**src/rtl/pmem_loader.sv**
```systemverilog
// pmem_loader: host-side program loader for the swt16 core.
// Takes a big-endian byte stream (word count, then data words) over a
// valid/ready handshake. Writes 16-bit words to program memory at
// consecutive instruction addresses. Holds the core stalled until the
// image is complete.
// Optional feature macro: PMEM_LOADER_CHECKSUM_EN adds a trailing 8-bit
// checksum byte. Release happens only when that byte matches the sum of
// all data bytes.
module pmem_loader #(
    parameter int PMEM_ADDR_WIDTH = 12,
    parameter int PMEM_WORD_WIDTH = 16,
    parameter int PMEM_NUM_WORDS  = 2048,
    parameter int PC_INCREMENT    = 2
) (
    input  logic                       clock,
    input  logic                       reset,             // active-low, asynchronous
    input  logic                       in_valid,
    input  logic [7:0]                 in_byte,
    output logic                       out_ready,
    output logic [PMEM_ADDR_WIDTH-1:0] out_pmem_wr_addr,
    output logic [PMEM_WORD_WIDTH-1:0] out_pmem_wr_word,
    output logic                       out_pmem_write_en,
    output logic                       out_cpu_hold,
    output logic                       out_done,
    output logic                       out_error
);

    typedef enum logic [2:0] {
        CNT_HI  = 3'd0,
        CNT_LO  = 3'd1,
        DATA_HI = 3'd2,
        DATA_LO = 3'd3,
        CHECK   = 3'd4,
        DONE    = 3'd5,
        ERROR   = 3'd6
    } state_t;

    // State that follows the last data byte, or an empty image.
`ifdef PMEM_LOADER_CHECKSUM_EN
    localparam state_t FINISH_STATE = CHECK;
`else
    localparam state_t FINISH_STATE = DONE;
`endif

    state_t                     state;
    logic [7:0]                 cnt_hi;
    logic [15:0]                count;
    logic [PMEM_ADDR_WIDTH-1:0] index;
    logic [7:0]                 data_hi;
    logic                       write_en;
    logic [PMEM_ADDR_WIDTH-1:0] wr_addr;
    logic [PMEM_WORD_WIDTH-1:0] wr_word;
`ifdef PMEM_LOADER_CHECKSUM_EN
    logic [7:0]                 checksum;
`endif

    logic                       xfer;
    logic [15:0]                count_next;
    logic [PMEM_ADDR_WIDTH-1:0] index_next;

    assign xfer       = in_valid && out_ready;
    assign count_next = {cnt_hi, in_byte};
    assign index_next = index + PMEM_ADDR_WIDTH'(1);

    // Stream parser, word assembly and write-port registers.
    always_ff @(posedge clock or negedge reset) begin
        if (!reset) begin
            state    <= CNT_HI;
            cnt_hi   <= '0;
            count    <= '0;
            index    <= '0;
            data_hi  <= '0;
            write_en <= 1'b0;
            wr_addr  <= '0;
            wr_word  <= '0;
`ifdef PMEM_LOADER_CHECKSUM_EN
            checksum <= '0;
`endif
        end else begin
            write_en <= 1'b0;
            if (xfer) begin
                case (state)
                    CNT_HI: begin
                        cnt_hi <= in_byte;
                        state  <= CNT_LO;
                    end
                    CNT_LO: begin
                        count <= count_next;
                        if (32'(count_next) > PMEM_NUM_WORDS)
                            state <= ERROR;
                        else if (count_next == 16'd0)
                            state <= FINISH_STATE;
                        else
                            state <= DATA_HI;
                    end
                    DATA_HI: begin
                        data_hi <= in_byte;
`ifdef PMEM_LOADER_CHECKSUM_EN
                        checksum <= checksum + in_byte;
`endif
                        state   <= DATA_LO;
                    end
                    DATA_LO: begin
                        // The final write and the DONE transition land on the same edge.
                        write_en <= 1'b1;
                        wr_addr  <= PMEM_ADDR_WIDTH'(32'(index) * PC_INCREMENT);
                        wr_word  <= PMEM_WORD_WIDTH'({data_hi, in_byte});
                        index    <= index_next;
`ifdef PMEM_LOADER_CHECKSUM_EN
                        checksum <= checksum + in_byte;
`endif
                        if (32'(index_next) == 32'(count))
                            state <= FINISH_STATE;
                        else
                            state <= DATA_HI;
                    end
                    CHECK: begin
`ifdef PMEM_LOADER_CHECKSUM_EN
                        state <= (in_byte == checksum) ? DONE : ERROR;
`else
                        state <= ERROR;
`endif
                    end
                    default: ;
                endcase
            end
        end
    end

    // Status flags are decoded directly from the state register.
    assign out_ready         = (state != DONE) && (state != ERROR);
    assign out_cpu_hold      = (state != DONE);
    assign out_done          = (state == DONE);
    assign out_error         = (state == ERROR);
    assign out_pmem_write_en = write_en;
    assign out_pmem_wr_addr  = wr_addr;
    assign out_pmem_wr_word  = wr_word;

endmodule

```
**config.mk**
```make
export PLATFORM = ihp-sg13g2
export DESIGN_NAME = pmem_loader
export DESIGN_NICKNAME = d
export VERILOG_FILES = /design/src/rtl/pmem_loader.sv
export SDC_FILE = /design/constraint.sdc
export NUM_CORES = 1
export LEC_CHECK = 0
export ABC_AREA = 1
export BUFFER_PORTS_ARGS = -buffer_cell sg13g2_buf_2
export CORE_MARGIN = 35
export CORE_UTILIZATION = 50
export DETAILED_ROUTE_END_ITERATION = 10
export HOLD_SLACK_MARGIN = 0.08
export PLACE_DENSITY = 0.75
export SLEW_MARGIN = 20
export SYNTH_ARGS = -nofsm -noshare
export SYNTH_HDL_FRONTEND = slang
export SYNTH_SLANG_ARGS = --single-unit
```
**constraint.sdc**
```tcl
create_clock -name clock -period 1.3 [get_ports clock]
set_input_delay 0.26 -clock clock [delete_from_list [all_inputs] [get_ports clock]]
set_output_delay 0.26 -clock clock [all_outputs]
set_load 0.05 [all_outputs]
```
==> insert_results.sql, run 1 <==
INSERT INTO impl_metrics (metric_group, metric, value, unit) VALUES
('clocking', 'cts_tree', 'built', ''),
('outcome', 'run_status', 'finished with violations', ''),
('die', 'ioPinCount', '44', ''),
('die', 'floorplan_core_area', '11790', 'um^2'),
('cells_and_area', 'area.growth.synth_to_final', '26.78', '%'),
('setup_path', 'data_arrival_time_of_the_worst_path', '1850', 'ps'),
('setup_path', 'critical-path-top-delay-family', 'simple AND/OR/NAND/NOR gates', ''),
('die', 'initial_core_util', '0.5289', ''),
('drt', 'routed_via_density', '5.524', ''),
('yosys', 'yosysWarningCount', '1', ''),
('setup_path', 'worst_setup_path_start_kind', 'flop', ''),
('sta', 'setup_clock_skew_after_layout', '4.082', 'ps'),
('power_and_ir_drop', 'power.combinational.fraction', '0.326', ''),
('power_and_ir_drop', 'switching_share', '0.3046', ''),
('clocking', 'count_of_hold_buffers_inserted_by_post_cts_repair', '0', ''),
('clocking', 'cts_inserted_buffers', '17', ''),
('clocking', 'cts.root.buffer_cell', 'sg13g2_buf_4', ''),
('setup_path', 'critical_path_required', '1520', 'ps'),
('sta', 'slew_violations', '0', ''),
('yosys', 'postSynthNetCount', '387', ''),
('power_and_ir_drop', 'powerDensity', '1231', 'nW/um^2'),
('global_routing', 'antenna_found_initial', '0', ''),
('drt', 'metal4RoutedLength', '250', 'um'),
('clocking', 'cts_sinks', '75', ''),
('setup_path', 'critical_path_class', 'flop to flop', ''),
('place', 'place_ws', '-283.2', 'ps'),
('power_and_ir_drop', 'power', '9.731', 'mW'),
('power_and_ir_drop', 'peakVddDrop', '18.26', 'mV'),
('setup_path', 'critical-path-slowest-cell', 'sg13g2_dfrbpq_2', ''),
('yosys', 'synthesized_instance_count', '376', ''),
('yosys', 'synth_comb_area_leader', 'simple AND/OR/NAND/NOR gates', ''),
('clocking', 'cts_max_level', '4', ''),
('yosys', 'synth_area_leaders', 'sg13g2_dfrbpq_1 (59%), sg13g2_nand2_1 (10%), sg13g2_nor2_1 (5.2%), sg13g2_a21oi_1 (4.5%), sg13g2_mux2_1 (4.1%)', ''),
('yosys', 'synth_simple_gate_area_frac', '0.2186', ''),
('die', 'dieWidth', '181.7', 'um'),
('power_and_ir_drop', 'power_leakage', '293.9', 'nW'),
('yosys', 'syn_avg_cell_area', '16.58', 'um^2'),
('sta', 'pins_over_their_fanout_limit', '1', ''),
('sta', 'timing.slew.headroom', '0.9015', ''),
('cells_and_area', 'diodes', '0', ''),
('sta', 'setup_repair_after_global_routing_missed_its_margin', 'true', ''),
('sta', 'fin_ws', '-337.9', 'ps'),
('die', 'die-area', '33000', 'um^2'),
('power_and_ir_drop', 'netSwitchingPower', '2.964', 'mW'),
('cells_and_area', 'postLayoutCoreUtil', '0.6706', ''),
('sta', 'finalSetupViolations', '4', ''),
('cells_and_area', 'post_layout_nonfiller_instances', '532', ''),
('sta', 'finalWorstPathRequiredPeriod', '1638', 'ps'),
('global_routing', 'pin_count_of_the_biggest_net_entering_global_routing', '17', ''),
('drt', 'metal2_length', '6.305', 'mm'),
('run', 'drv.max_cap_violation_count', '0', ''),
('sta', 'fmax', '0.6106', 'GHz'),
('yosys', 'synthesis.area', '6234', 'um^2'),
('clocking', 'ctsLongestPathBuffers', '2', ''),
('cells_and_area', 'fin_nets', '530', ''),
('clocking', 'clkLatencyLatePin', '330', 'ps'),
('die', 'die_span_in_y', '181.7', 'um'),
('outcome', 'violations', 'fanout limit, setup timing', ''),
('drt', 'drt_first_pass_iters', '4', ''),
('global_routing', 'grt_pass1_wl', '19.11', 'mm'),
('yosys', 'yosys.cell_count.top_type', 'sg13g2_nand2_1', ''),
('yosys', 'xor_xnor_portion_of_the_synthesized_cell_area', '0.01630', ''),
('clocking', 'worst_setup_hold_path_clk_slew', '30', 'ps'),
('power_and_ir_drop', 'power.sequential.fraction', '0.505', ''),
('yosys', 'netlist-cell-type-count', '23', ''),
('global_routing', 'grt-ovfl-total', '0', ''),
('setup_path', 'critPathMaxStageDelay', '190', 'ps'),
('die', 'tap_cells', '0', ''),
('yosys', 'synthDominantAreaCellType', 'sg13g2_dfrbpq_1', ''),
('place', 'dp_hpwl', '9.309', 'mm'),
('drt', 'routed_wl', '12.06', 'mm');
[power groups by stage]
| stage | registers [mW] | clock network, mW | logic, mW |
|---|---|---|---|
| floorplan | 5.43 | 0 | 1.40 |
| global placement | 4.89 | 0 | 2.93 |
| detailed placement | 4.92 | 0 | 3.02 |
| CTS | 4.90 | 1.68 | 3.07 |
| global route | 5.00 | 1.77 | 3.49 |
| finish | 4.91 | 1.65 | 3.17 |
[area by class of cell]
type	instances	area, um^2
clock inverters	5	27.22
tie cells	1	7.258
fillers	582	3883
inverters	35	197.8
flip-flops and latches	75	3683
repair buffers	138	1187
multi-input cells	251	2337
clock buffers	27	464.5
[cell usage in the layout, fill, tap and decap left out, types with 5 or more instances in the layout]
cell / n
sg13g2_nand2_2: 17
sg13g2_o21ai_1: 27
sg13g2_nor2_2: 6
sg13g2_inv_1: 36
sg13g2_dfrbpq_1: 70
sg13g2_buf_2: 54
sg13g2_buf_8: 20
sg13g2_a21oi_1: 30
sg13g2_nor2_1: 40
sg13g2_nand2_1: 75
sg13g2_xnor2_1: 5
sg13g2_buf_1: 87
sg13g2_dfrbpq_2: 5
sg13g2_mux2_1: 14
sg13g2_nand3_1: 17
[tightest hold or removal path, stage by stage]
cell	delay, ps
sg13g2_buf_2	70
sg13g2_nand2_1	40
sg13g2_nand2_1	40
[per-stage QoR]
| stage | instance area [um^2] | hold WS [ps] |
|---|---|---|
| 6_report | 7904 | 114.0 |
| 5_1_grt | 7904 | 91.48 |
| 4_1_cts | 7740 | 92.61 |
| 3_5_place_dp | 7194 | 286.9 |
| 3_3_place_gp | 7194 | 276.9 |
| 2_1_floorplan | 6247 | 268.0 |
[logic make-up after synthesis]
kind of cell	count (synthesis)
other	1
AND/OR/NAND/NOR	171
XOR/XNOR	7
AO/OA/AOI/OAI	59
flip-flops	75
buffers and inverters	49
multiplexers	14
[path summary, 6_finish.rpt]
path / slack [ps] / start / to
min: 110 / in_valid / state[2]$_DFFE_PN0P_
max in group asynchronous: 720 / reset / index[3]$_DFFE_PN0P_
max reg2reg: -340 / index[1]$_DFFE_PN0P_ / state[2]$_DFFE_PN0P_
max: -340 / index[1]$_DFFE_PN0P_ / state[2]$_DFFE_PN0P_
min reg2reg: 290 / data_hi[5]$_DFFE_PN0P_ / data_hi[5]$_DFFE_PN0P_
min in group asynchronous: 190 / reset / out_pmem_wr_word[8]$_DFFE_PN0P_
[per-layer routing]
layer	share of wire	GRT usage
Metal2	0.52	0.1196
Metal3	0.46	0.08256
Metal4	0.021	0
Metal5	0	0
[flip-flops by register name (all words and copies together), names as in the netlist]
register and flops:
cnt_hi 8, count 16, data_hi 8, index 12, out_pmem_wr_addr 11, out_pmem_wr_word 16
out_pmem_write_en 1, state 3
[what timing repair did]
item	in CTS	in global routing
setup endpoints to repair	23	32
gates cloned	0	0
hold endpoints to repair	0	0
resized for setup	8	26
setup buffers	4	8
pin swaps	1	9
(Power assumes the default switching activity.)
==> inputs of run 2 (changes only) <==
--- a/config.mk
+++ b/config.mk
@@ -10,8 +10,8 @@
 export CORE_MARGIN = 35
 export CORE_UTILIZATION = 50
+export CTS_BUF_LIST = sg13g2_buf_4 sg13g2_buf_8
 export DETAILED_ROUTE_END_ITERATION = 10
 export HOLD_SLACK_MARGIN = 0.08
 export PLACE_DENSITY = 0.75
-export SLEW_MARGIN = 20
 export SYNTH_ARGS = -nofsm -noshare
 export SYNTH_HDL_FRONTEND = slang
==> constraint.sdc (replaced) <==
create_clock -name clock -period 1.3 [get_ports clock]
set_input_delay 0.26 -clock clock [delete_from_list [all_inputs] [get_ports clock]]
set_output_delay 0.26 -clock clock [all_outputs]
set_load 0.005 [all_outputs]
==> run 2 against run 1 <==
The flow still finishes with violations (fanout limit, setup timing). Global-route usage up 0.15 points. Non-clock buffer count rose by 5. Sequential share of layout area up 0.072 points. First-iteration DRC count up 5.6%. Clock power shrank 3%. Core utilization decreased by 0.17 points. Die area is the same. Wire length grew 1.1%. Largest cell class unchanged. Largest power group unchanged.
==> insert_results.sql, run 2 (synthesized netlist as in run 1, its figures left out) <==
INSERT INTO impl_metrics (metric_group, metric, value, unit) VALUES
('sta', 'hold_viol', '0', ''),
('cells_and_area', 'post_layout_nonfiller_instances', '537', ''),
('place', 'port-buffer-count', '42', ''),
('setup_path', 'critical-path-top-delay-family', 'simple AND/OR/NAND/NOR gates', ''),
('outcome', 'violations', 'fanout limit, setup timing', ''),
('setup_path', 'critPathMaxFanout', '3', ''),
('setup_path', 'critical_path_required', '1510', 'ps'),
('place', 'dp_hpwl', '9.495', 'mm'),
('die', 'core.rowCount', '28', ''),
('clocking', 'clkLatencyLatePin', '330', 'ps'),
('drt', 'ant_nets', '0', ''),
('cells_and_area', 'diodes', '0', ''),
('worst_hold_path', 'min_delay_path_depth', '3', ''),
('global_routing', 'pin_count_of_the_biggest_net_entering_global_routing', '17', ''),
('die', 'tap_cells', '0', ''),
('cells_and_area', 'area.growth.synth_to_final', '26.46', '%'),
('clocking', 'cts_inserted_buffers', '17', ''),
('setup_path', 'critical_path.reg2reg.startpoint', 'index[0]$_DFFE_PN0P_', ''),
('sta', 'finalSetupViolations', '5', ''),
('sta', 'setup_repair_after_global_routing_missed_its_margin', 'true', ''),
('drt', 'maxUsedRoutingLayer', 'Metal4', ''),
('die', 'ioPinCount', '44', ''),
('die', 'die_span_in_y', '181.7', 'um'),
('global_routing', 'grt-ovfl-total', '0', ''),
('sta', 'fmax', '0.6327', 'GHz'),
('clocking', 'ctsLongestPathBuffers', '2', ''),
('setup_path', 'path_cells', 'nand2_2, nor3_2, nand3_1, nor2_2, buf_1, buf_1, buf_1, nand3_1, nand3_1, nand2_1, nor2b_2, nand2_2, nor2b_2, nand3_1, nand2_1, nand2_1, nand2_1', ''),
('clocking', 'cts.root.buffer_cell', 'sg13g2_buf_4', ''),
('power_and_ir_drop', 'power', '9.073', 'mW'),
('setup_path', 'crit_path_end_kind', 'flop', ''),
('setup_path', 'worst_setup_path_start_kind', 'flop', ''),
('cells_and_area', 'fin_nets', '535', ''),
('place', 'place_congestion', '0.5235', ''),
('drt', 'number_of_violations_reported_at_the_end_of_detailed_routing_iteration_0', '113', ''),
('cells_and_area', 'post-route-cell-area', '7884', 'um^2'),
('worst_hold_path', 'timing.hold.worst.class', 'primary input to flop', ''),
('setup_path', 'critical-path-slowest-cell', 'sg13g2_dfrbpq_2', ''),
('sta', 'setup-tns-final', '-1113', 'ps'),
('sta', 'transition_time_at_the_pin_with_the_least_slew_margin', '221.1', 'ps'),
('clocking', 'cts_tree', 'built', ''),
('worst_hold_path', 'min_from', 'in_valid', ''),
('power_and_ir_drop', 'power_leakage', '297.5', 'nW'),
('setup_path', 'timing.reg2reg.setup_slack', '-280', 'ps'),
('die', 'floorplan_core_area', '11790', 'um^2'),
('global_routing', 'grt_pass1_vias', '3086', ''),
('sta', 'finalWorstPathRequiredPeriod', '1580', 'ps'),
('drt', 'drt_first_pass_iters', '4', ''),
('sta', 'timing.slew.headroom', '0.9118', ''),
('die', 'initial_core_util', '0.5289', ''),
('cells_and_area', 'final_common_cell', 'sg13g2_buf_1', ''),
('setup_path', 'reg2regPathDepth', '17', ''),
('power_and_ir_drop', 'peakVddDrop', '15.15', 'mV'),
('drt', 'dr_total_vias', '2965', ''),
('setup_path', 'reg2reg_to', 'state[0]$_DFFE_PN0P_', ''),
('drt', 'detail_route.wl_per_cell', '22.71', 'um'),
('sta', 'fin_ws', '-280.4', 'ps'),
('clocking', 'worst_setup_hold_path_clk_slew', '30', 'ps'),
('global_routing', 'grt_pass1_wl', '19.50', 'mm'),
('worst_hold_path', 'hold-path-endpoint', 'state[2]$_DFFE_PN0P_', ''),
('global_routing', 'antenna_found_initial', '0', ''),
('die', 'dieWidth', '181.7', 'um'),
('cells_and_area', 'layout_common_cells', 'sg13g2_buf_1 (80), sg13g2_nand2_1 (78), sg13g2_dfrbpq_1 (72), sg13g2_buf_2 (59), sg13g2_inv_1 (49)', ''),
('place', 'postPlaceCellArea', '7210', 'um^2'),
('setup_path', 'worstPathBufferInverterCount', '3', ''),
('drt', 'route.detailed.drc', '0', ''),
('die', 'die-area', '33000', 'um^2'),
('drt', 'routed_via_density', '5.521', ''),
('clocking', 'count_of_hold_buffers_inserted_by_post_cts_repair', '0', ''),
('sta', 'holdWs', '106.6', 'ps'),
('drt', 'routed_wl', '12.20', 'mm'),
('cells_and_area', 'proportion_of_layout_cells_with_a_drive_suffix_above_1', '0.2030', ''),
('clocking', 'cts_max_level', '4', ''),
('sta', 'pins_over_their_fanout_limit', '1', ''),
('clocking', 'cts_sinks', '75', ''),
('setup_path', 'critPathMaxStageDelay', '200', 'ps'),
('sta', 'slew_violations', '0', ''),
('drt', 'metal4RoutedLength', '212', 'um'),
('setup_path', 'critical_path_class', 'flop to flop', ''),
('cells_and_area', 'layout.filler_cells', '562', ''),
('sta', 'final.period_utilization', '1.216', ''),
('power_and_ir_drop', 'powerDensity', '1151', 'nW/um^2'),
('drt', 'metal2_length', '6.588', 'mm'),
('global_routing', 'grt_util_all_layers', '0.05115', ''),
('run', 'drv.max_cap_violation_count', '0', ''),
('sta', 'setup_clock_skew_after_layout', '2.953', 'ps'),
('setup_path', 'data_arrival_time_of_the_worst_path', '1790', 'ps'),
('drt', 'routed-wl-metal3', '5.396', 'mm'),
('place', 'dp_cells', '490', ''),
('outcome', 'run_status', 'finished with violations', '');
==> run 2: layer usage <==
| metal | vias to the layer above | track usage |
|---|---|---|
| Metal2 | 1323 | 0.1250 |
| Metal5 | - | 0 |
| Metal3 | 47 | 0.08349 |
| Metal4 | 0 | 0 |
| Metal1 | 1595 | - |
==> run 2: what timing repair did <==
item,4_1_cts,5_1_grt
setup buffers,14,4
endpoints found under the setup margin,4,23
gates cloned,0,0
gates resized for setup,11,14
pin swaps,8,14
==> run 2: area by class of cell <==
class / instances / area [um^2] / share of cell area
sequential: 75 / 3680 / 0.4667
multi-input combinational: 251 / 2321 / 0.2944
timing repair buffer: 143 / 1210 / 0.1535
clock buffer: 17 / 391.9 / 0.04971
inverter: 35 / 192.3 / 0.02440
clock inverter: 15 / 81.65 / 0.01036
tie: 1 / 7.258 / 0.0009206
==> run 2: worst max path at each step <==
stage                          from                   end  slack [ps]  cells after the start
2_1_floorplan  index[0]$_DFFE_PN0P_  state[2]$_DFFE_PN0P_         -70                     15
3_3_place_gp   index[0]$_DFFE_PN0P_  state[2]$_DFFE_PN0P_        -180                     17
3_5_place_dp   index[0]$_DFFE_PN0P_  state[0]$_DFFE_PN0P_        -290                     17
4_1_cts        index[0]$_DFFE_PN0P_  state[0]$_DFFE_PN0P_        -230                     15
5_1_grt        index[1]$_DFFE_PN0P_  state[0]$_DFFE_PN0P_        -410                     19
6_report       index[0]$_DFFE_PN0P_  state[0]$_DFFE_PN0P_        -280                     17
==> run 2: power by group <==
part           total, mW  internal [mW]  switching, mW
clock network       1.60          0.961          0.641
logic               2.56           1.24           1.32
registers           4.91           4.50          0.415
total               9.07           6.70           2.37
==> run 2: worst register-to-register path: stages (launching register included) <==
cell and delay, ps:
sg13g2_dfrbpq_2 200, sg13g2_nand2_2 60, sg13g2_nor3_2 140, sg13g2_nand3_1 170, sg13g2_nor2_2 120, sg13g2_buf_1 90
sg13g2_buf_1 70, sg13g2_buf_1 70, sg13g2_nand3_1 70, sg13g2_nand3_1 50, sg13g2_nand2_1 60, sg13g2_nor2b_2 90
sg13g2_nand2_2 40, sg13g2_nor2b_2 30, sg13g2_nand3_1 50, sg13g2_nand2_1 80, sg13g2_nand2_1 50, sg13g2_nand2_1 40
==> run 2: through the flow <==
step / setup slack (ps) / util
after floorplan: -65.85 / -
after global placement: -184.2 / 0.6111
after detailed placement: -289.9 / 0.6118
after CTS: -225.6 / 0.6646
after global routing: -410.4 / 0.6689
final: -280.4 / 0.6689
